--- src/rtl/riscv_pkg.sv ---
// Shared RISC-V front-end definitions.
//   PC_W        : program-counter width in bits
//   INSTR_W     : instruction word width in bits
//   fetch_pkt_t : one fetched packet as it travels from fetch to decode
package riscv_pkg;

    localparam int PC_W    = 48;
    localparam int INSTR_W = 32;

    typedef struct packed {
        logic [PC_W-1:0]    pc;
        logic [INSTR_W-1:0] instr;
        logic [PC_W-1:0]    pred_pc;
        logic               pred_taken;
    } fetch_pkt_t;

endpackage : riscv_pkg

--- src/rtl/fetch_buffer.sv ---
// Fetch-to-decode decoupling FIFO.
// Packets offered by fetch (valid_in/ready_out) are queued and presented to
// decode in push order (valid_out/ready_in). An EX-stage misprediction
// flushes every buffered packet at the next edge.
//
// Ports
//   clk, n_reset          : rising-edge clock, asynchronous active-low reset
//   valid_in, ready_out   : fetch-side handshake (ready_out = not full)
//   pc_in, instr_in,
//   pred_pc_in,
//   pred_taken_in         : fields of the offered packet
//   mispred_ex            : squash all entries, drop same-cycle push/pop
//   valid_out, ready_in   : decode-side handshake (valid_out = not empty)
//   pc_out, instr_out,
//   pred_pc_out,
//   pred_taken_out        : fields of the head packet
//   count                 : number of occupied entries, 0..DEPTH
module fetch_buffer
    import riscv_pkg::*;
#(
    parameter int DEPTH = 4
) (
    input  logic                       clk,
    input  logic                       n_reset,
    input  logic                       valid_in,
    input  logic [PC_W-1:0]            pc_in,
    input  logic [INSTR_W-1:0]         instr_in,
    input  logic [PC_W-1:0]            pred_pc_in,
    input  logic                       pred_taken_in,
    output logic                       ready_out,
    input  logic                       mispred_ex,
    output logic                       valid_out,
    output logic [PC_W-1:0]            pc_out,
    output logic [INSTR_W-1:0]         instr_out,
    output logic [PC_W-1:0]            pred_pc_out,
    output logic                       pred_taken_out,
    input  logic                       ready_in,
    output logic [$clog2(DEPTH):0]     count
);

    localparam int PTR_W = $clog2(DEPTH);
    localparam int CNT_W = PTR_W + 1;

    // Pointers wrap by plain overflow, which only works for powers of two.
    if (DEPTH < 2 || DEPTH > 16 || (DEPTH & (DEPTH - 1)) != 0) begin : g_bad_depth
        $error("fetch_buffer: DEPTH must be a power of two in 2..16");
    end

    logic [PTR_W-1:0] wr_ptr_q, wr_ptr_d;
    logic [PTR_W-1:0] rd_ptr_q, rd_ptr_d;
    logic [CNT_W-1:0] count_q,  count_d;

    fetch_pkt_t mem_q [DEPTH];
    fetch_pkt_t wr_pkt;
    fetch_pkt_t head_pkt;

    logic push;
    logic pop;

    // Handshake status depends only on registered count, so neither ready
    // nor valid has a combinational path from the opposite side.
    assign ready_out = (count_q < CNT_W'(DEPTH));
    assign valid_out = (count_q != '0);
    assign count     = count_q;

    assign push = valid_in  && ready_out && !mispred_ex;
    assign pop  = valid_out && ready_in  && !mispred_ex;

    assign wr_pkt = '{pc:         pc_in,
                      instr:      instr_in,
                      pred_pc:    pred_pc_in,
                      pred_taken: pred_taken_in};

    always_comb begin
        // NOTE: every _d takes its hold value first, so no branch can leave it unassigned and infer a latch.
        wr_ptr_d = wr_ptr_q;
        rd_ptr_d = rd_ptr_q;
        count_d  = count_q;

        if (mispred_ex) begin
            wr_ptr_d = '0;
            rd_ptr_d = '0;
            count_d  = '0;
        end else begin
            if (push) wr_ptr_d = wr_ptr_q + PTR_W'(1);
            if (pop)  rd_ptr_d = rd_ptr_q + PTR_W'(1);
            unique case ({push, pop})
                2'b10:   count_d = count_q + CNT_W'(1);
                2'b01:   count_d = count_q - CNT_W'(1);
                default: count_d = count_q;  // idle, or push and pop together
            endcase
        end
    end

    // NOTE: state flops use non-blocking assignment so every register sees pre-edge values of the others.
    always_ff @(posedge clk or negedge n_reset) begin
        if (!n_reset) begin
            wr_ptr_q <= '0;
            rd_ptr_q <= '0;
            count_q  <= '0;
        end else begin
            wr_ptr_q <= wr_ptr_d;
            rd_ptr_q <= rd_ptr_d;
            count_q  <= count_d;
        end
    end

    // NOTE: storage is deliberately left out of reset; count gates validity, so stale entries are never observed.
    always_ff @(posedge clk) begin
        if (push) mem_q[wr_ptr_q] <= wr_pkt;
    end

    // Head comes straight from storage; a packet is visible the cycle after
    // it is written, never bypassed from the inputs.
    assign head_pkt       = mem_q[rd_ptr_q];
    assign pc_out         = head_pkt.pc;
    assign instr_out      = head_pkt.instr;
    assign pred_pc_out    = head_pkt.pred_pc;
    assign pred_taken_out = head_pkt.pred_taken;

endmodule : fetch_buffer
--- config.mk ---
export PLATFORM = asap7
export DESIGN_NAME = fetch_buffer
export DESIGN_NICKNAME = d
export VERILOG_FILES = /design/src/rtl/riscv_pkg.sv /design/src/rtl/fetch_buffer.sv
export SDC_FILE = /design/constraint.sdc
export NUM_CORES = 1
export LEC_CHECK = 0
export ABC_AREA = 1
export BUFFER_PORTS_ARGS = -buffer_cell BUFx2_ASAP7_75t_R
export CAP_MARGIN = 10
export CORE_ASPECT_RATIO = 1.25
export CORE_MARGIN = 1
export CORE_UTILIZATION = 30
export CORNER = BC
export DETAILED_ROUTE_END_ITERATION = 7
export HOLD_SLACK_MARGIN = 2.0
export PLACE_DENSITY = 0.62
export RECOVER_POWER = 50
export SLEW_MARGIN = 0
export SYNTH_ARGS = -nofsm -noshare
export SYNTH_HDL_FRONTEND = slang
export SYNTH_SLANG_ARGS = --single-unit
--- constraint.sdc ---
# times in ps, capacitances in fF
create_clock -name clk -period 180 [get_ports clk]
set_clock_uncertainty 5 [all_clocks]
set_input_delay 36 -clock clk [delete_from_list [all_inputs] [get_ports clk]]
set_output_delay 36 -clock clk [all_outputs]
set_load 3 [all_outputs]
=== Yosys cells after proc, flatten, opt, wreduce, memory -nomap -nowiden ===
Memory sizes are Yosys's and may differ from the RTL's.
Cells that the tools add are included.

* Register bits: 7
* Memory bits (writable): 516
* Output and inout bits: 134
* Memories: 1

{| class="wikitable"
|+ Memories
! memory !! words !! bits a word !! rd ports !! clocked after memory_dff !! wr ports !! RTL line !! text
|-
| mem_q || 4 || 129 || 1 || 0 || 1 || fetch_buffer.sv:53 || <nowiki>fetch_pkt_t mem_q [DEPTH];</nowiki>
|}

* $add $sub $neg: 4
* Order comparisons: 1
* Equal/unequal tests: 2
* Muxes and demuxes: 8
* Reductions and logical operators: 9

{| class="wikitable"
|+ Operators by type and width
! kind !! number
|-
| $mux W2 || 4
|-
| $pmux W3 S2 || 1
|-
| $reduce_bool A3 Y1 || 2
|-
| $add A2 B1 Y2 const B || 2
|-
| $logic_and A1 B1 Y1 || 4
|-
| $reduce_bool A2 Y1 || 2
|-
| $add A3 B1 Y3 const B || 1
|-
| $lt A3 B3 Y1 const B || 1
|-
| $mux W3 || 1
|-
| $sub A3 B1 Y3 const B || 1
|-
| $eq A2 B1 Y1 const B || 1
|-
| $eq A2 B2 Y1 const B || 1
|-
| $mux W1 || 2
|-
| $logic_not A1 Y1 || 1
|}

=== Longest topological paths before layout ===
Gate-level depths: netlist of the first run.

* Depth after elaboration: 6
* Depth in mapped cells: 9
* Depth with buffers taken out: 8

=== Least setup slack after synthesis of the first run ===
OpenSTA, ideal clock, no wires.

* Kind: register -> output
* Start point: register rd_ptr_q[0]
* End point: output port instr_out[0]
* Data arrival time: 167.5 ps
* Required time: 139.0 ps
* Setup slack: -28.5 ps
* Stages on the path, launching flop included: 8
* Path buffers: 3
* Path through: DFFASRHQNx1 > BUFx3 > INVx1 > BUFx2 > BUFx2 > AO21x1 > AO21x1 > NAND2x1

* Word-level cells in the longest chain between the ends: 1

{| class="wikitable"
|+ RTL lines
! what !! RTL line !! text
|-
| from (decl) || fetch_buffer.sv:50 || <nowiki>logic [PTR_W-1:0] rd_ptr_q, rd_ptr_d;</nowiki>
|-
| from (signal assigned) || fetch_buffer.sv:103 || <nowiki>rd_ptr_q <= rd_ptr_d;</nowiki>
|-
| $mem_v2 Z4 W129 || -- ||
|-
| to (decl) || fetch_buffer.sv:34 || <nowiki>output logic [INSTR_W-1:0] instr_out,</nowiki>
|}

No other way between the ends.

=== Final worst setup path of the first run ===
* Start point: register rd_ptr_q[0]
* End point: output port pc_out[8]

* Word-level cells in the longest chain between the ends: 1

{| class="wikitable"
|+ RTL lines
! what !! RTL line !! text
|-
| $mem_v2 Z4 W129 || -- ||
|-
| to (decl) || fetch_buffer.sv:33 || <nowiki>output logic [PC_W-1:0] pc_out,</nowiki>
|}

No other way between the ends.

==> flow_summary.json, run 1 <==
{
  "num_vias": 24440,
  "mostFrequentLayoutCells": "BUFx2 (724), AO21x1 (653), NAND2x1 (518)",
  "cts_buffers": 27,
  "drive_above_1_share": 0.4418,
  "ioPinCount": 268,
  "drv_cap": 0,
  "wl_m2_um": 3432,
  "fill_cells": 5005,
  "drtAntennaViolNets": 0,
  "dp_hpwl_um": 5144,
  "hold_start": "pc_in[30]",
  "grt_setup_unrepaired": "true",
  "seq_power_share": 0.412,
  "hold_class": "in -> reg",
  "p_comb_frac": 0.446,
  "fin_crit_ps": 300.6,
  "yosysWarningCount": 1,
  "dieHeight_um": 39.08,
  "finalMaxSlewViolations": 0,
  "post-route-drc-count": 0,
  "switchingPower_w": 0.007510,
  "hold_end": "mem_q[1][111]$_DFFE_PP_",
  "die_area_um2": 1237,
  "start_util": 0.3015,
  "ys_seq_area_frac": 0.4640,
  "status": "finished, violations left",
  "reg2reg_from": "count[2]$_DFFE_PN0P_",
  "gr-total-overflow": 0,
  "first_pass_iters": 4,
  "avgViaCountPerCell": 6.675,
  "clockRootBuffer": "BUFx8",
  "yosysUniqueCellTypes": 25,
  "diodes": 0,
  "rows": 137,
  "seqCellArea_um2": 153.1,
  "nNetsFinal": 3435,
  "grt_max_degree": 41,
  "end_kind": "primary output",
  "layoutNonFillerInstCount": 3661,
  "fp.coreArea_um2": 1095,
  "place_area_um2": 359.6,
  "p_sw_frac": 0.3219,
  "worstPathArrival_ps": 260,
  "worstSetupPathType": "reg -> out",
  "die_x_um": 31.66,
  "worstPathMaxFanout": 17,
  "intPower_w": 0.01582,
  "reg2reg_slack_ps": -50,
  "worstPathRequired_ps": 139,
  "p_clk_frac": 0.142,
  "whs_path_depth": 5,
  "final_common_cell": "BUFx2",
  "h-tree-depth": 1,
  "syn_area_um2": 330.0,
  "slew_headroom": 0.7546,
  "hold_ws_ps": 9.065,
  "wl_m4_um": 542,
  "worst_pin_slew_ps": 78.51,
  "syn_to_final_growth_pct": 28.00,
  "hold_violations": 0,
  "clock_latency_ps": 81,
  "finalWorstSetupSlack_ps": -120.6,
  "pwr_density_cell_nw_per_um2": 55240,
  "syn_area_per_cell_um2": 0.1347,
  "avgRoutedWirePerCell_um": 2.198,
  "cts_tree": "done",
  "violations": "negative setup slack",
  "grt_pass1_wl_um": 12300,
  "final_util": 0.3859,
  "synthCells": 2450,
  "drtIter0Drc": 392,
  "multi_input_area_um2": 156.4,
  "grt_pass1_vias": 23220,
  "fin_crit_sh": 1.670,
  "fin_area_um2": 422.4,
  "peakVddDrop_v": 0.01380,
  "setup_viol": 651,
  "dpl.cell_count": 3035,
  "finalWirelength_um": 8046,
  "yosys_register_bits": 523,
  "cts_num_sinks": 523,
  "clkTransAtPathRegs_ps": 15,
  "grt_usage": 0.07569,
  "timing.rr.end": "mem_q[3][66]$_DFFE_PP_",
  "gp_congestion": 0.5284,
  "wl_m3_um": 3879,
  "startpoint_type": "flop",
  "clock.fmax_mhz": 3327,
  "port_buffers": 267,
  "clockBufferDepth": 3,
  "leakagePower_nw": 287.6,
  "ff2ff_path_depth": 7
}
kinds of logic after synthesis:
logic type | after synthesis | share of synthesized area
AO/OA/AOI/OAI | 1047 | 0.2952
AND/OR/NAND/NOR | 665 | 0.1775
flip-flops | 523 | 0.4640
buffers and inverters | 213 | 0.06248
adder cells (fa/ha/maj) | 1 | 0.0006186
other | 1 | 0.0001325
synth_stat cells, drive strengths merged:
cell type,count,share of area
DFFASRHQN,7,0.0080
AND3,5,0.0013
OA21,388,0.12
AOI21,3,0.0011
OR2,1,0.00027
NAND3,1,0.00049
NOR2,131,0.035
DFFHQN,516,0.46
TIEHI,1,0.00013
AND2,2,0.00071
AO21,653,0.17
INV,12,0.0016
NAND2,522,0.14
FA,1,0.00062
BUF,201,0.061
OR4,3,0.00093
OAI21,3,0.0011
metal layers:
metal | vias up | GRT usage | part of all wire
M1 | 9902 | - | -
M5 | 0 | 0.01253 | 0.024
M2 | 13330 | 0.1851 | 0.43
M4 | 170 | 0.01390 | 0.067
M6 | 0 | 0 | 0
M3 | 1031 | 0.1559 | 0.48
M7 | - | 0 | 0
how the worst max path moves through the flow:
stage,cells past startpoint,slack [ps],start,to
floorplan,9,-21,count[2]$_DFFE_PN0P_,mem_q[0][0]$_DFFE_PP_
global placement,6,-47,rd_ptr_q[1]$_DFFE_PN0P_,pc_out[46]
detailed placement,6,-47,rd_ptr_q[1]$_DFFE_PN0P_,pc_out[27]
CTS,7,-126,rd_ptr_q[1]$_DFFE_PN0P_,pred_pc_out[41]
global route,7,-136,rd_ptr_q[1]$_DFFE_PN0P_,instr_out[13]
finish,7,-121,rd_ptr_q[0]$_DFFE_PN0P_,pc_out[8]
worst max-delay path: stages (launching register included):
cell,delay (ps)
DFFASRHQNx1,49
BUFx6f,22
INVx11,12
BUFx12f,18
BUFx12f,18
AO21x1,21
NAND2x1,10
BUFx3,15
flip-flops by register name, summed over array words and instances, names as in the netlist:
register,cells
wr_ptr_q,2
rd_ptr_q,2
count,3
mem_q,516
area by class of cell:
class,count,area share
multi-input cells,1713,0.3703
flip-flops and latches,523,0.3625
repair buffers,1015,0.2125
clock buffers,43,0.02616
well taps,343,0.02368
clock inverters,4,0.002037
inverters,12,0.001864
tie cells,7,0.0007249
repair inverters,1,0.0002761
power groups by stage:
stage,sequential (W),clock (W),combinational [W]
3_5_place_dp,0.00978,0,0.00947
3_3_place_gp,0.00979,0,0.00945
4_1_cts,0.00962,0.00338,0.0102
6_report,0.00962,0.00332,0.0104
5_1_grt,0.00972,0.00349,0.0109
2_1_floorplan,0.00964,0,0.00769
stage by stage:
step                setup TNS (ps)  setup WS [ps]  total power, W
global placement            -13345         -46.60         0.01923
CTS                         -31612         -126.3         0.02324
detailed placement          -13735         -46.74         0.01925
global route                -35228         -135.9         0.02408
floorplan                   -10311         -20.99         0.01733
finish                      -27383         -120.6         0.02333
repair_timing:
item | CTS | global route
setup buffers | 25 | 5
hold buffers | 531 | 0
endpoints found under the setup margin | 648 | 656
pin swaps | 32 | 30
gates resized for setup | 143 | 61
gates cloned | 15 | 6
hold endpoints to repair | 530 | 0
Power figures use the tool's default switching activity.
==> inputs of run 2 (changes only) <==
--- a/config.mk
+++ b/config.mk
@@ -7,7 +7,7 @@
 export LEC_CHECK = 0
 export ABC_AREA = 1
 export BUFFER_PORTS_ARGS = -buffer_cell BUFx2_ASAP7_75t_R
-export CAP_MARGIN = 10
+export CAP_MARGIN = 40
 export CORE_ASPECT_RATIO = 1.25
 export CORE_MARGIN = 1
 export CORE_UTILIZATION = 30
==> constraint.sdc (replaced) <==
# times in ps, capacitances in fF
create_clock -name clk -period 250 [get_ports clk]
set_clock_uncertainty 5 [all_clocks]
set_input_delay 50 -clock clk [delete_from_list [all_inputs] [get_ports clk]]
set_output_delay 50 -clock clk [all_outputs]
set_load 3 [all_outputs]
==> run 2 against run 1 <==
  * The flow still finishes with violations (negative setup slack)
  * Global-route usage is 0.42 points lower
  * Final area is 2.2% lower
  * Count of clock-buffer cells in the layout down 5
  * Core utilization shrank 0.84 points
  * Setup slack better by 56 ps
  * Routed wire length shrank 2.0%
  * Combinational power is 25% lower
  * Via count shrank 2.0%
  * Critical path depth did not move
  * Final cell count fell by 2.6%
  * Sequential cell count unchanged
  * Critical path type unchanged
  * Critical endpoint is now pc_out[9]
==> flow_summary.json, run 2 (synthesized netlist as in run 1, its figures left out) <==
{
  "crit_chain": "INVx3, BUFx6f, BUFx16f, AO21x1, AO21x1, NAND2x1, BUFx3",
  "top_usage_layer": "M2",
  "worst_pin_slew_ps": 90.93,
  "final_common_cell": "BUFx2",
  "gp_congestion": 0.5374,
  "slew_headroom": 0.7159,
  "first_pass_iters": 4,
  "grt_util_m2": 0.1731,
  "diodes": 0,
  "status": "finished, violations left",
  "nNetsFinal": 3338,
  "violations": "negative setup slack",
  "avgViaCountPerCell": 6.717,
  "dpl.cell_count": 2991,
  "hold_violations": 0,
  "setup_viol": 129,
  "drtAntennaViolNets": 0,
  "fin_crit_sh": 1.257,
  "drtIter0Drc": 341,
  "h-tree-depth": 1,
  "finalWirelength_um": 7882,
  "avgRoutedWirePerCell_um": 2.210,
  "leakagePower_nw": 274.9,
  "post-route-drc-count": 0,
  "worstPathRequired_ps": 195,
  "largest_reg_flops": 516,
  "grt_usage": 0.07152,
  "top_register": "mem_q",
  "ioPinCount": 268,
  "final_util": 0.3775,
  "die_area_um2": 1237,
  "grt_pass1_vias": 22420,
  "rows": 137,
  "startpoint_type": "flop",
  "worstSetupPathType": "reg -> out",
  "die_x_um": 31.66,
  "finalMaxSlewViolations": 0,
  "crit_path_frequent_cell": "AO21x1",
  "fin_crit_ps": 314.2,
  "cts_buffers": 27,
  "clockBufferDepth": 3,
  "clockRootBuffer": "BUFx8",
  "drive_above_1_share": 0.4244,
  "peakVddDrop_v": 0.009608,
  "pwr_density_cell_nw_per_um2": 41620,
  "finalWorstSetupSlack_ps": -64.24,
  "hold_class": "in -> reg",
  "m3_usage": 0.1468,
  "fill_cells": 5067,
  "port_buffers": 267,
  "worstPathMaxFanout": 24,
  "layoutNonFillerInstCount": 3566,
  "start_util": 0.3015,
  "syn_to_final_growth_pct": 25.21,
  "cts_num_sinks": 523,
  "slowest_delay_ps": 56,
  "drv_cap": 0,
  "clock.fmax_mhz": 3182,
  "grt_pass1_wl_um": 11710,
  "clkTransAtPathRegs_ps": 18,
  "clock_latency_ps": 74,
  "fp.coreArea_um2": 1095,
  "worstPathArrival_ps": 259,
  "num_vias": 23950,
  "grt_max_degree": 48,
  "dieHeight_um": 39.08,
  "dp_hpwl_um": 4901,
  "crit_slowest_cell": "DFFASRHQNx1",
  "end_kind": "primary output",
  "use_m4": 0.01328,
  "cts_tree": "done",
  "gr-total-overflow": 0,
  "grt_setup_unrepaired": "true",
  "mostFrequentLayoutCells": "BUFx2 (660), AO21x1 (653), NAND2x1 (518)",
  "hold_ws_ps": 8.946
}
run 2: worst max-delay path: cells and delay by family (launching register included):
kind,cells,cell delay (ps)
compound gates,2,39
simple gates,1,12
flops,1,56
buf+inv,4,64
run 2: repair_timing:
| item | 4_1_cts | 5_1_grt |
|---|---|---|
| pin swaps | 6 | 39 |
| resized for setup | 86 | 126 |
| endpoints found under the hold margin | 528 | 2 |
| hold buffers | 473 | 1 |
| setup buffers | 10 | 19 |
| endpoints found under the setup margin | 130 | 130 |
| gates cloned | 6 | 19 |
run 2: power breakdown:
part	total [W]	switching [W]	internal (W)
Clock	0.00248	0.00117	0.00131
Combinational	0.00780	0.00328	0.00452
Sequential	0.00692	0.00104	0.00588
Total	0.0172	0.00548	0.0117
run 2: worst paths after layout:
path	to	slack [ps]	cells after the start	startpoint
worst max-delay path	pc_out[9]	-64	7	rd_ptr_q[1]$_DFFE_PN0P_
worst min-delay path	mem_q[1][32]$_DFFE_PP_	9	4	pred_pc_in[31]
worst max register to register	mem_q[1][64]$_DFFE_PP_	22	7	count[2]$_DFFE_PN0P_
worst min register to register	mem_q[2][25]$_DFFE_PP_	39	2	mem_q[2][25]$_DFFE_PP_
max in group asynchronous	rd_ptr_q[1]$_DFFE_PN0P_	210	5	n_reset
min in group asynchronous	count[0]$_DFFE_PN0P_	13	5	n_reset
run 2: layout make-up:
class	count	area [um^2]	share of cell area
multi-input cells	1713	156.4	0.3785
flip-flops and latches	523	153.1	0.3706
repair buffers	919	80.41	0.1946
clock buffers	38	11.21	0.02714
well taps	343	10.00	0.02421
clock inverters	11	1.123	0.002717
inverters	12	0.5978	0.001447
tie cells	7	0.3062	0.0007411
run 2: routing by layer:
layer / wire (um) / share of wire / vias up
M2: 3303 / 0.42 / 13080
M6: 0 / 0 / 0
M3: 3824 / 0.49 / 990
M5: 203 / 0.026 / 0
M7: 0 / 0 / -
M4: 550 / 0.070 / 174
M1: - / - / 9710
run 2: per-stage QoR:
stage               worst slack, ps  power [W]  TNS (ps)  instance area [um^2]
finish                       -64.24    0.01719     -7482                 413.2
global route                 -77.62    0.01773     -9302                 413.2
CTS                          -66.46    0.01692     -7979                 405.2
detailed placement            9.482    0.01375         0                 353.6
global placement              10.98    0.01374         0                 353.6
floorplan                     27.49    0.01244         0                 330.3
